## config.mk

```make
export PLATFORM = ihp-sg13g2
export DESIGN_NAME = register_chain_loader
export DESIGN_NICKNAME = d
export VERILOG_FILES = /design/src/rtl/register_chain_loader.sv
export SDC_FILE = /design/constraint.sdc
export NUM_CORES = 1
export LEC_CHECK = 0
export ABC_AREA = 0
export BUFFER_PORTS_ARGS = -buffer_cell sg13g2_buf_1
export CAP_MARGIN = 20
export CELL_PAD_IN_SITES_DETAIL_PLACEMENT = 0
export CELL_PAD_IN_SITES_GLOBAL_PLACEMENT = 1
export CORE_UTILIZATION = 35
export DETAILED_ROUTE_END_ITERATION = 12
export PLACE_DENSITY_LB_ADDON = 0.1
export SLEW_MARGIN = 10
export SYNTH_ARGS = -nofsm -noshare
export SYNTH_HDL_FRONTEND = slang
export SYNTH_SLANG_ARGS = --single-unit
```

## constraint.sdc

```tcl
create_clock -name clk -period 1.3 [get_ports clk]
set_clock_uncertainty 0.05 [all_clocks]
set_input_delay 0.065 -clock clk [delete_from_list [all_inputs] [get_ports clk]]
set_output_delay 0.065 -clock clk [all_outputs]
set_load 0.05 [all_outputs]
```

## src/rtl/register_chain_loader.sv

```systemverilog
// Serial configuration chain loader: shifts a parallel word into a chain of register
// cells, strobes the cell update, and returns the previous chain contents as a readback word.
module register_chain_loader #(
  parameter int unsigned CHAIN_LEN     = 8,
  parameter int unsigned UPDATE_CYCLES = 2
) (
  input  logic                 clk,
  input  logic                 reset,
  input  logic [CHAIN_LEN-1:0] in_data,
  input  logic                 in_valid,
  output logic                 in_ready,
  output logic                 chain_in,
  output logic                 chain_enable,
  output logic                 chain_update,
  input  logic                 chain_return,
  output logic [CHAIN_LEN-1:0] rb_data,
  output logic                 rb_valid,
  output logic                 busy
);

  localparam int unsigned CNT_W = $clog2(CHAIN_LEN + 1);
  localparam int unsigned UPD_W = $clog2(UPDATE_CYCLES + 1);

  localparam logic [1:0] IDLE   = 2'd0;
  localparam logic [1:0] SHIFT  = 2'd1;
  localparam logic [1:0] SETTLE = 2'd2;
  localparam logic [1:0] UPDATE = 2'd3;

  logic [1:0]           state_q;
  logic [1:0]           state_d;
  logic [CHAIN_LEN-1:0] shift_q;
  logic [CHAIN_LEN-1:0] rb_shift_q;
  logic [CNT_W-1:0]     cnt_q;
  logic [UPD_W-1:0]     upd_q;
  logic                 accept;
  logic                 enable_d;
  logic                 update_d;
  logic                 busy_d;
  logic                 ready_d;
  logic                 rb_valid_d;

  // Serial data always comes straight from the shift register MSB
  assign chain_in = shift_q[CHAIN_LEN-1];

  // State register
  always_ff @(posedge clk) begin
    if (reset) begin
      state_q <= IDLE;
    end else begin
      state_q <= state_d;
    end
  end

  // Next state and next values of the registered chain-facing outputs
  always_comb begin
    state_d    = state_q;
    accept     = 1'b0;
    case (state_q)
      IDLE: begin
        if (in_valid && in_ready) begin
          accept  = 1'b1;
          state_d = SHIFT;
        end
      end
      SHIFT: begin
        if (cnt_q == CNT_W'(CHAIN_LEN - 1)) begin
          state_d = SETTLE;
        end
      end
      SETTLE: begin
        state_d = UPDATE;
      end
      UPDATE: begin
        if (upd_q == UPD_W'(UPDATE_CYCLES - 1)) begin
          state_d = IDLE;
        end
      end
      default: begin
        state_d = IDLE;
      end
    endcase
    enable_d   = (state_d == SHIFT);
    update_d   = (state_d == UPDATE);
    busy_d     = (state_d != IDLE);
    ready_d    = (state_d == IDLE);
    rb_valid_d = (state_q == UPDATE) && (state_d == IDLE);
  end

  // Datapath and output registers
  always_ff @(posedge clk) begin
    if (reset) begin
      shift_q      <= '0;
      rb_shift_q   <= '0;
      rb_data      <= '0;
      rb_valid     <= 1'b0;
      cnt_q        <= '0;
      upd_q        <= '0;
      in_ready     <= 1'b0;
      chain_enable <= 1'b0;
      chain_update <= 1'b0;
      busy         <= 1'b0;
    end else begin
      in_ready     <= ready_d;
      chain_enable <= enable_d;
      chain_update <= update_d;
      busy         <= busy_d;
      rb_valid     <= rb_valid_d;
      if (rb_valid_d) begin
        rb_data <= rb_shift_q;
      end
      case (state_q)
        IDLE: begin
          if (accept) begin
            shift_q <= in_data;
            cnt_q   <= '0;
          end
        end
        SHIFT: begin
          // Tail bit is sampled before this shift moves the chain
          shift_q    <= shift_q << 1;
          rb_shift_q <= CHAIN_LEN'({rb_shift_q, chain_return});
          cnt_q      <= cnt_q + CNT_W'(1);
        end
        SETTLE: begin
          upd_q <= '0;
        end
        UPDATE: begin
          upd_q <= upd_q + UPD_W'(1);
        end
        default: begin
          upd_q <= '0;
        end
      endcase
    end
  end

endmodule
```

==> impl_results.md, run 1 <==
* Worst path arrival time at roughly 1.2 ns
* Path class of the lowest-slack min-delay path: input pin to flop
* Total internal power at ~1.9 mW
* Area taken by multi-input logic gates at ~1100 um^2
* Initial core utilization at 35.9%
* Final-layout setup total negative slack at 0 ns
* Sequential cell area fraction in the yosys report at approximately 61%
* Number of synthesized register bits at 37
* Net count, final at between 200 and 300
* Clock latency of the later-clocked register in the worst-skew pair at approximately 0.23 ns
* Max Fanout on Critical Path at 8
* Number of antenna cells inserted at 0
* Count of port buffers added during placement at 25
* Bufs on Longest Clock Path at 2
* Worst Path Required at approximately 1.3 ns
* Number of buffers and inverters on the critical path at 1
* Via-per-instance ratio at 4.96
* Util after Layout at 43.5%
* Fin. max-slew vios at 0
* Dominant delay contributor by cell family on the critical path: simple AND/OR/NAND/NOR gates
* Number of clock sinks at 37
* Switching share of power at around 17%
* Global Route Usage Sum at approximately 4.7%
* Crit-path slowest cell: nand2b_1
* Fraction of the cycle the final worst path needs at 89.8%
* Sequential cell area in the final layout at 1810 um^2
* Total via count in the routed design at between 1000 and 1500
* Maximum number of pins on one net before global-route repair at 9
* Mux share of post-synthesis cell area at between 5 and 6%
* Placement-stage worst setup slack at about 0.11 ns
* DRT Pass-1 Iters at 4
* GRT Residual Overflow at 0
* Clock transition at the register clock pins on the worst setup and hold paths after CTS at around 0.04 ns
* Cells traversed along the worst timing path: nand2b_1 > buf_1 > mux2_1 > nor2_1 > nor3_1
* Post-route cell area at ~3600 um^2
* Number of buffers added by the clock tree synthesis step at 9
* Tightest Pin Transition at between 0.2 and 0.25 ns
* Wire length of the first global-routing pass at between 7000 and 8000 um
* Area after DPL at 3440 um^2
* Synthesized area per cell at 17.8 um^2
* Die Outline Area at about 16000 um^2
* Number of levels the H-tree was split into at 3
* Area of the mapped netlist at about 3000 um^2
* Number of unique standard cell types used by synthesis at 21
* Switching power summed over all nets at 0.382 mW
* Power share of the clock group at 23.0%
* Kind of start point of the critical path: flop
* Root buf cell: buf_4
* XOR/XNOR share of the synthesized area at 0%
* Detailed placement HPWL at roughly 3700 um
* Setup Viol. Count Final at 0
* Initial antenna violation count at 0
* Hold_ws at ~0.044 ns
* Static leakage at between 200 and 300 nW
* DRC violation count after routing at 0
* CTS tree: built
* Status: completed
* Headroom to the max-slew limit at between 90% and 100%
* Power share of the sequential group at between 70% and 80%
* Post-synthesis share of cell area spent on and, or, nand and nor gates at a little over a fifth
* Filler cell count at 541
* Sort of element at the end of the critical path: flop
* Worst IR Drop VDD at between 0.005 and 0.006 V
* Die boundary width at between 100 and 150 um
* Floorplan core area at approximately 8300 um^2
* Number of instances in the synthesized netlist at 168
* Average wire per cell in the routed design at 19.8 um
* Complex-gate fraction of the synthesized area at 8.70%
* Reported max-cap violation count at 0
* Number of global-route vias before repair at about 1300
* Unrepaired setup endpoints after global routing: no
* Pwr/cell area at ~630 nW/um^2
* Final antenna-violating net count at 0
* Vert. Die Dim at between 100 and 150 um
* Synth-to-layout area growth at 21.3%
* Total wire length at around 4900 um
* # Taps at 0
* Main combinational cell family by area after synthesis: simple AND/OR/NAND/NOR gates
* Number of hold-slack violations in the final timing report at 0
* Fin worst setup slack at approximately 0.13 ns
* Number of placed I/O pins at 26
* Resized Gates After CTS at 0
* Max incr delay on CP at roughly 0.23 ns
* Achievable clock frequency at ~0.86 GHz
* Pins over their fanout limit at 0
* Synth warnings at 1
* Fraction of final layout cells with drive strength greater than 1 at approximately 4.5%
* Combinational share of power at approximately 7.0%
* Worst setup path category: flop to flop
* Number of violations reported at the end of detailed-routing iteration 0 at between 60 and 70
* Placer Congestion at around 0.46
* Placement Rows at 24
* Final critical path time including I/O delays and setup at 1.17 ns
==> flip-flops by register name, indices dropped and copies added (netlist names) <==
signal / count
in_ready: 1
chain_enable: 1
busy: 1
rb_shift_q: 8
state_q: 2
cnt_q: 4
shift_q: 8
chain_update: 1
upd_q: 2
rb_data: 8
rb_valid: 1
==> Yosys cell counts <==
master | instances | area [um^2]
a21oi_1 | 23 | 209
a221oi_1 | 1 | 14.5
and2_1 | 3 | 27.2
buf_1 | 6 | 43.5
buf_2 | 1 | 9.07
buf_4 | 2 | 29.0
dfrbpq_1 | 37 | 1810
inv_1 | 3 | 16.3
mux2_1 | 9 | 163
nand2_1 | 34 | 247
nand2_2 | 1 | 10.9
nand2b_1 | 3 | 27.2
nand3_1 | 2 | 18.1
nand3b_1 | 2 | 25.4
nor2_1 | 23 | 167
nor2_2 | 1 | 10.9
nor2b_1 | 2 | 18.1
nor3_1 | 8 | 72.6
o21ai_1 | 4 | 36.3
or2_1 | 2 | 18.1
tiehi | 1 | 7.26
==> routing by layer <==
metal	GRT usage (%)	wire, um	vias to the layer above	share of wire [%]
Metal4	0	41	0	0.84
Metal5	0	0	-	0
Metal2	12.3	2780	514	57
Metal3	6.96	2060	5	42
Metal1	-	-	706	-
==> placed cells by master, fill, tap and decap left out, types with 3 or more instances in the layout <==
cell type,n
mux2_1,9
buf_1,38
nor2_1,23
o21ai_1,4
inv_1,6
dfrbpq_1,37
tiehi,37
buf_4,9
a21oi_1,23
and2_1,3
nand2_1,34
nor3_1,8
nand2b_1,3
==> power groups by stage <==
stage                     combinational [mW]  sequential (mW)  clock, mW
after floorplan                        0.102             1.64          0
after global placement                 0.153             1.62          0
after detailed placement               0.157             1.62          0
after CTS                              0.162             1.60      0.556
after global routing                   0.182             1.61      0.602
final                                  0.160             1.60      0.526
==> area by class of cell <==
cell class | instances | area share [%]
flip-flops and latches | 37 | 50.1
inverters | 3 | 0.451
repair buffers | 40 | 8.53
multi-input cells | 118 | 29.4
clock inverters | 3 | 0.451
clock buffers | 9 | 3.61
tie cells | 37 | 7.42
==> final timing paths <==
check                                               end               startpoint  slack (ns)  depth (start not counted)
worst max register to register  shift_q[7]$_SDFFE_PP0P_    state_q[1]$_SDFF_PP0_        0.13                          5
worst min-delay path            shift_q[0]$_SDFFE_PP0P_               in_data[0]        0.04                          3
worst min register to register  rb_data[3]$_SDFFE_PP0P_  rb_data[3]$_SDFFE_PP0P_        0.25                          2
worst max-delay path            shift_q[7]$_SDFFE_PP0P_    state_q[1]$_SDFF_PP0_        0.13                          5
==> logic make-up after synthesis <==
| group | count (synthesis) |
|---|---|
| flops | 37 |
| buf+inv | 12 |
| compound gates | 28 |
| mux | 9 |
| simple gates | 81 |
| other cells | 1 |
==> worst min-delay path, delay by kind of cell <==
kind          cells  cell delay (ns)
mux               1             0.11
simple gates      1             0.06
buf+inv           1             0.06
==> what timing repair did <==
| action | CTS | global route |
|---|---|---|
| endpoints found under the hold margin | 4 | 0 |
| setup buffers | 0 | 0 |
| hold buffers | 2 | 0 |
==> stage by stage <==
| stage | instances | power [mW] |
|---|---|---|
| floorplan | 204 | 1.74 |
| global placement | 233 | 1.78 |
| detailed placement | 233 | 1.78 |
| CTS | 247 | 2.32 |
| global route | 247 | 2.39 |
| finish | 247 | 2.29 |
Note: power is estimated with default switching activity, not from simulation.
==> inputs of run 2 (changes only) <==
--- a/config.mk
+++ b/config.mk
@@ -10,9 +10,12 @@
 export CAP_MARGIN = 20
 export CELL_PAD_IN_SITES_DETAIL_PLACEMENT = 0
 export CELL_PAD_IN_SITES_GLOBAL_PLACEMENT = 1
+export CORE_ASPECT_RATIO = 1.1
+export CORE_MARGIN = 30
 export CORE_UTILIZATION = 35
 export DETAILED_ROUTE_END_ITERATION = 12
 export PLACE_DENSITY_LB_ADDON = 0.1
+export SETUP_SLACK_MARGIN = 0.3
 export SLEW_MARGIN = 10
 export SYNTH_ARGS = -nofsm -noshare
 export SYNTH_HDL_FRONTEND = slang
==> run 2 against run 1 <==
Against the previous run:
- fmax grew 25%
- register-to-register slack gained 0.24 ns
- sequential power barely moved
- design area is 3.9% higher
- flip-flop and latch count unchanged
- critical path type unchanged
- critical path depth did not move
- largest power group unchanged
==> impl_results.md, run 2 (synthesized netlist as in run 1, its figures left out) <==
* Status: completed
* Pins over their fanout limit at 0 (unchanged)
* Number of violations reported at the end of detailed-routing iteration 0 at 54 (-19%)
* Switching power summed over all nets at 0.396 mW (+3.8%)
* Clock latency of the later-clocked register in the worst-skew pair at 0.23 ns (about the same)
* Pwr/cell area at 626 nW/um^2 (-1.1%)
* Via-per-instance ratio at 4.92 (-0.82%)
* Final cell count without fillers at 258 (+4.5%)
* Worst Path Required at 1.35 ns (about the same)
* Util after Layout at 45.5% (+2.0 points)
* Max incr delay on CP at 0.20 ns (-0.03 ns)
* Bufs on Longest Clock Path at 2 (unchanged)
* Post-route cell area at 3760 um^2 (+3.9%)
* Number of clock sinks at 37 (unchanged)
* Switching share of power at 16.8% (+0.17 points)
* Number of placed I/O pins at 26 (unchanged)
* Average wire per cell in the routed design at 20.0 um (+0.97%)
* Most common cell after layout, fill and taps aside: buf_1
* Maximum number of pins on one net before global-route repair at 9 (unchanged)
* Max Fanout on Critical Path at 7 (-1)
* Sort of element at the end of the critical path: flop
* Total internal power at 1.96 mW (+2.5%)
* Synth-to-layout area growth at 26.0%
* Final-layout setup total negative slack at 0 ns (unchanged)
* Wire length of the first global-routing pass at 8160 um (+2.8%)
* Reported max-cap violation count at 0 (unchanged)
* Worst IR Drop VDD at 0.00468 V (-13%)
* Final critical path time including I/O delays and setup at 0.932 ns (-0.235 ns)
* Total wire length at 5150 um (+5.5%)
* Net count, final at 265 (+2.7%)
* Achievable clock frequency at 1.07 GHz (+25%)
* Vert. Die Dim at 157 um (+23%)
* Cells traversed along the worst timing path: nand2b_2 > buf_4 > mux2_1 > nor2_1 > nor3_1
* DRT Pass-1 Iters at 4 (unchanged)
* Initial core utilization at 36.1% (+0.27 points)
* Worst setup path category: flop to flop
* # Taps at 0 (unchanged)
* Fin. max-slew vios at 0 (unchanged)
* Initial antenna violation count at 0 (unchanged)
* Die Outline Area at 23200 um^2 (+43%)
* Die boundary width at 148 um (+16%)
* DRC violation count after routing at 0 (unchanged)
* Path class of the lowest-slack min-delay path: input pin to flop
* Leading registers by flop count: rb_data (8), rb_shift_q (8), shift_q (8)
* Fraction of the cycle the final worst path needs at 71.7% (-18 points)
* Most frequent cells in the layout: buf_1, tiehi, dfrbpq_1
* Area after DPL at 3450 um^2 (+0.26%)
* Worst path arrival time at 0.98 ns (-0.22 ns)
* Fraction of final layout cells with drive strength greater than 1 at 9.69% (+5.2 points)
* Number of buffers and inverters on the critical path at 1 (unchanged)
* Setup Viol. Count Final at 0 (unchanged)
* Number of levels the H-tree was split into at 3 (unchanged)
* Unrepaired setup endpoints after global routing: no
* Count of port buffers added during placement at 25 (unchanged)
* Root buf cell: buf_4
* GRT Residual Overflow at 0 (unchanged)
* Tightest Pin Transition at 0.225 ns (+0.00160 ns)
* Pwr Total at 2.35 mW (+2.7%)
* Global Route Usage Sum at 3.32% (-1.3 points)
* Placer Congestion at 0.492 (+7.5%)
* CTS tree: built
* Combinational share of power at 7.4% (+0.4 points)
* Dominant delay contributor by cell family on the critical path: simple AND/OR/NAND/NOR gates
* Crit-path slowest cell: dfrbpq_2
* Number of antenna cells inserted at 0 (unchanged)
* Number of buffers added by the clock tree synthesis step at 9 (unchanged)
* Power share of the sequential group at 68.2% (-1.9 points)
* Kind of start point of the critical path: flop
* Power share of the clock group at 24.4% (+1.4 points)
* Dpl cells at 234 (+0.43%)
* Number of global-route vias before repair at 1309 (-0.23%)
* Detailed placement HPWL at 3910 um (+6.8%)
* Total via count in the routed design at 1269 (+3.6%)
* Final antenna-violating net count at 0 (unchanged)
* Clock transition at the register clock pins on the worst setup and hold paths after CTS at 0.05 ns (about the same)
* Floorplan core area at 8260 um^2 (-0.74%)
* Placement Rows at 25 (+4.2%)
* Number of hold-slack violations in the final timing report at 0 (unchanged)
* Headroom to the max-slew limit at 91.0% (about the same)
* Static leakage at 293 nW (-2.0%)
[run 2: area by class of cell]
class                           instances  area, um^2
Timing Repair Buffer                   47         399
Clock buffer                           13         160
Clock inverter                          3        16.3
Sequential cell                        37        1820
Inverter                                3        16.3
Tie cell                               37         269
Fill cell                             506        4500
Multi-Input combinational cell        118        1080
[run 2: worst paths after layout]
kind              cells past startpoint               startpoint  slack, ns                       to
setup / recovery                      5    state_q[1]$_SDFF_PP0_       0.37  shift_q[3]$_SDFFE_PP0P_
hold / removal                        3               in_data[0]       0.04  shift_q[0]$_SDFFE_PP0P_
hold reg to reg                       2  rb_data[6]$_SDFFE_PP0P_       0.25  rb_data[6]$_SDFFE_PP0P_
setup reg to reg                      5    state_q[1]$_SDFF_PP0_       0.37  shift_q[3]$_SDFFE_PP0P_
[run 2: repair_timing]
action,in CTS,in global routing
hold buffers,2,0
setup endpoints to repair,13,29
hold endpoints to repair,2,0
pin swaps,0,0
gates resized for setup,8,8
setup buffers,3,3
[run 2: routing by layer]
| metal | part of all wire (%) | vias up | GRT usage [%] | wire, um |
|---|---|---|---|---|
| Metal3 | 42 | 14 | 5.43 | 2170 |
| Metal5 | 0 | - | 0 | 0 |
| Metal4 | 1.1 | 0 | 0 | 55 |
| Metal1 | - | 719 | - | - |
| Metal2 | 57 | 536 | 8.16 | 2930 |
[run 2: worst reg2reg max path: stages, from the launching register on]
cell	delay [ns]
dfrbpq_2	0.20
nand2b_2	0.16
buf_4	0.14
mux2_1	0.14
nor2_1	0.04
nor3_1	0.08
[run 2: power groups by stage]
stage	combinational, mW	sequential [mW]	clock, mW
after CTS	0.168	1.60	0.597
after global routing	0.194	1.61	0.644
after detailed placement	0.157	1.62	0
after floorplan	0.102	1.64	0
after global placement	0.154	1.62	0
final	0.175	1.61	0.574
[run 2: per-stage QoR]
| stage | setup WS, ns | hold slack, ns |
|---|---|---|
| 6_report | 0.368 | 0.0395 |
| 3_3_place_gp | 0.170 | 0.173 |
| 4_1_cts | 0.306 | 0.0263 |
| 3_5_place_dp | 0.112 | 0.175 |
| 2_1_floorplan | 0.346 | 0.121 |
| 5_1_grt | 0.298 | 0.0140 |
==> inputs of run 3 (changes only) <==
--- a/config.mk
+++ b/config.mk
@@ -5,7 +5,7 @@
 export SDC_FILE = /design/constraint.sdc
 export NUM_CORES = 1
 export LEC_CHECK = 0
-export ABC_AREA = 0
+export ABC_AREA = 1
 export BUFFER_PORTS_ARGS = -buffer_cell sg13g2_buf_1
 export CAP_MARGIN = 20
 export CELL_PAD_IN_SITES_DETAIL_PLACEMENT = 0
==> constraint.sdc (replaced) <==
create_clock -name clk -period 0.8 [get_ports clk]
set_clock_uncertainty 0.05 [all_clocks]
set_input_delay 0.04 -clock clk [delete_from_list [all_inputs] [get_ports clk]]
set_output_delay 0.04 -clock clk [all_outputs]
set_load 0.05 [all_outputs]
==> run 3 against run 2 <==
Against the previous run:
- the flow now finishes with violations (hold timing, setup timing)
- via count rose by 15%
- clock power increased by 61%
- register-to-register slack got worse by 0.44 ns
- critical endpoint is now shift_q[5]$_SDFFE_PP0P_
- total power rose by 71%
- global-route usage increased by 0.15 points
- routed wire length increased by 14%
- critical path type unchanged
- die area grew 2.1%
- combinational power is 140% higher
- worst setup slack lost 0.44 ns
- final cell count grew 20%
- count of clock-buffer cells in the layout is the same
- flip-flop and latch count did not move
==> impl_results.md, run 3 <==
* Status: finished, violations left
* Failing checks: hold timing, setup timing
* Max Fanout on Critical Path at 8 (+1)
* Most frequent cells in the layout: buf_1, tiehi, nand2_1
* Number of buffers added by the clock tree synthesis step at 9 (unchanged)
* Unrepaired setup endpoints after global routing: yes
* Synthesized area per cell at 15.8 um^2 (-11%)
* Fin worst setup slack at -0.0739 ns (-0.442 ns)
* Maximum number of pins on one net before global-route repair at 9 (unchanged)
* Net count, final at 316 (+19%)
* Number of global-route vias before repair at 1461 (+12%)
* Most common cell after layout, fill and taps aside: buf_1
* Number of instances in the synthesized netlist at 195 (+16%)
* GRT Residual Overflow at 0 (unchanged)
* Worst IR Drop VDD at 0.0118 V (+150%)
* Reported max-cap violation count at 0 (unchanged)
* Yosys top cell by area: dfrbpq_1
* Worst Path Required at 0.87 ns (-0.48 ns)
* Worst Reg-to-Reg Cells at 8 (+3)
* Detailed placement HPWL at 4370 um (+12%)
* Final cell count without fillers at 309 (+20%)
* Pins over their fanout limit at 0 (unchanged)
* Sequential cell area fraction in the yosys report at 58.7% (-2.0 points)
* Number of synthesized register bits at 37 (unchanged)
* # Taps at 0 (unchanged)
* Pwr/cell area at 899 nW/um^2 (+44%)
* DRC violation count after routing at 0 (unchanged)
* Initial core utilization at 36.6% (+0.45 points)
* DRT Pass-1 Iters at 4 (unchanged)
* Setup Viol. Count Final at 29 (+29)
* Die Outline Area at 23700 um^2 (+2.1%)
* Placement Rows at 25 (unchanged)
* Fin. max-slew vios at 0 (unchanged)
* Global Route Usage Sum at 3.47% (+0.15 points)
* Number of clock sinks at 37 (unchanged)
* Most used DFF post-synth: dfrbpq_1
* Vert. Die Dim at 158 um (+1.1%)
* Number of unique standard cell types used by synthesis at 20 (-4.8%)
* Number of hold-slack violations in the final timing report at 5 (+5)
* Final critical path time including I/O delays and setup at 0.874 ns (-0.0578 ns)
* Floorplan core area at 8440 um^2 (+2.2%)
* Count of port buffers added during placement at 25 (unchanged)
* Clock latency of the later-clocked register in the worst-skew pair at 0.23 ns (about the same)
* Average wire per cell in the routed design at 19.0 um (-4.9%)
* Most instantiated cells after synthesis: nand2_1, dfrbpq_1, a21oi_1, nor2_1, o21ai_1
* Headroom to the max-slew limit at 94.3% (+3.3 points)
* Total wire length at 5870 um (+14%)
* Reg-to-reg startpoint: state_q[1]$_SDFF_PP0_
* Worst path arrival time at 0.94 ns (-0.04 ns)
* Synth-to-layout area growth at 44.9%
* Via-per-instance ratio at 4.71 (-4.2%)
* Dpl cells at 278 (+19%)
* Leading registers by flop count: rb_data (8), rb_shift_q (8), shift_q (8)
* Area after DPL at 3750 um^2 (+8.8%)
* Path class of the lowest-slack min-delay path: input pin to flop
* Fraction of the cycle the final worst path needs at 109% (+38 points)
* Number of placed I/O pins at 26 (unchanged)
* Post-route cell area at 4470 um^2 (+19%)
* Tightest Pin Transition at 0.143 ns (-0.0824 ns)
* Area of the mapped netlist at 3090 um^2 (+3.5%)
* Last element of the critical path: shift_q[5]$_SDFFE_PP0P_
* Static leakage at 272 nW (-7.3%)
* Placer Congestion at 0.487 (-1.0%)
* Worst setup path category: flop to flop
* Sort of element at the end of the critical path: flop
* Clock transition at the register clock pins on the worst setup and hold paths after CTS at 0.04 ns (about the same)
* Root buf cell: buf_4
* Synth warnings at 1 (unchanged)
* Synth top area cells: dfrbpq_1, nand2_1, a21oi_1, nor2_1, o21ai_1
* Wire length of the first global-routing pass at 8990 um (+10%)
* Bufs on Longest Clock Path at 2 (unchanged)
* Total via count in the routed design at 1456 (+15%)
* Number of levels the H-tree was split into at 3 (unchanged)
* Kind of start point of the critical path: flop
* Crit Reg-Reg Endpoint: shift_q[5]$_SDFFE_PP0P_
* Number of antenna cells inserted at 0 (unchanged)
* Top cell type's share of synthesized area at 58.7% (-2.0 points)
* Final antenna-violating net count at 0 (unchanged)
* Achievable clock frequency at 1.14 GHz (+6.6%)
* CTS tree: built
* Flop2flop setup slack at -0.07 ns (-0.44 ns)
* Number of violations reported at the end of detailed-routing iteration 0 at 49 (-9.3%)
* Launching element of the worst setup path: state_q[1]$_SDFF_PP0_
* Hold_ws at -0.0295 ns (-0.0689 ns)
* Die boundary width at 150 um (+1.0%)
* Initial antenna violation count at 0 (unchanged)
* Most frequent cell after synthesis: nand2_1
* Fraction of final layout cells with drive strength greater than 1 at 31.7% (+22 points)
==> run 3: through the flow <==
stage / TNS, ns / worst slack, ns / power [mW] / utilization (%)
6_report: -1.29 / -0.0739 / 4.02 / 53.0
2_1_floorplan: -0.340 / -0.0455 / 2.91 / -
5_1_grt: -2.95 / -0.125 / 4.20 / 53.0
3_3_place_gp: -0.486 / -0.0391 / 3.02 / 44.5
3_5_place_dp: -0.936 / -0.0473 / 3.02 / 44.5
4_1_cts: -1.24 / -0.0564 / 3.99 / 50.6
==> run 3: repair_timing <==
item                                    CTS  global route
setup buffers                             9             6
hold endpoints to repair                  5             5
gates resized for setup                  54            38
pin swaps                                 2             8
endpoints found under the setup margin   51            51
cloned                                    0             0
==> run 3: final cells by class <==
cell class                      count  area (um^2)
Tie cell                           37          269
Inverter                           18          109
Clock buffer                       13          160
Multi-Input combinational cell    131         1200
Sequential cell                    37         1840
Timing Repair Buffer               70          875
Clock inverter                      3         16.3
Fill cell                         510         3970
==> run 3: logic make-up (layout without fill, tap and decap cells) <==
| logic type | after synthesis | after routing | share of synthesized area, % |
|---|---|---|---|
| AOI/OAI and AO/OA | 42 | 42 | 12.3 |
| buffers and inverters | 26 | 104 | 6.35 |
| DFF | 37 | 37 | 58.7 |
| other | 1 | 37 | 0.235 |
| and+or+nand+nor | 89 | 89 | 22.3 |
==> run 3: how the worst min path moves through the flow <==
stage	from	end	cells past startpoint
after floorplan	in_data[0]	shift_q[0]$_SDFFE_PP0P_	2
after global placement	in_data[0]	shift_q[0]$_SDFFE_PP0P_	3
after detailed placement	in_data[0]	shift_q[0]$_SDFFE_PP0P_	3
after CTS	in_data[0]	shift_q[0]$_SDFFE_PP0P_	3
after global routing	reset	rb_data[3]$_SDFFE_PP0P_	2
final	reset	rb_data[3]$_SDFFE_PP0P_	2
==> run 3: worst max-delay path, stage by stage, from the launching register on <==
cell	delay [ns]
dfrbpq_2	0.20
inv_4	0.03
nand2_2	0.08
inv_2	0.06
nor2_2	0.12
buf_8	0.12
nand2_2	0.05
nand2_2	0.03
nor2_2	0.03
==> run 3: layer usage <==
metal	share of wire (%)	vias up	wire length (um)	GRT usage, %
Metal1	-	839	-	-
Metal2	54	609	3200	8.33
Metal3	45	8	2650	5.77
Metal4	0.43	0	25	0
Metal5	0	-	0	0
==> run 3: power by group <==
| group | switching (mW) | internal (mW) | total [mW] |
|---|---|---|---|
| Sequential | 0.0359 | 2.63 | 2.67 |
| Combinational | 0.238 | 0.189 | 0.427 |
| Clock | 0.445 | 0.479 | 0.924 |
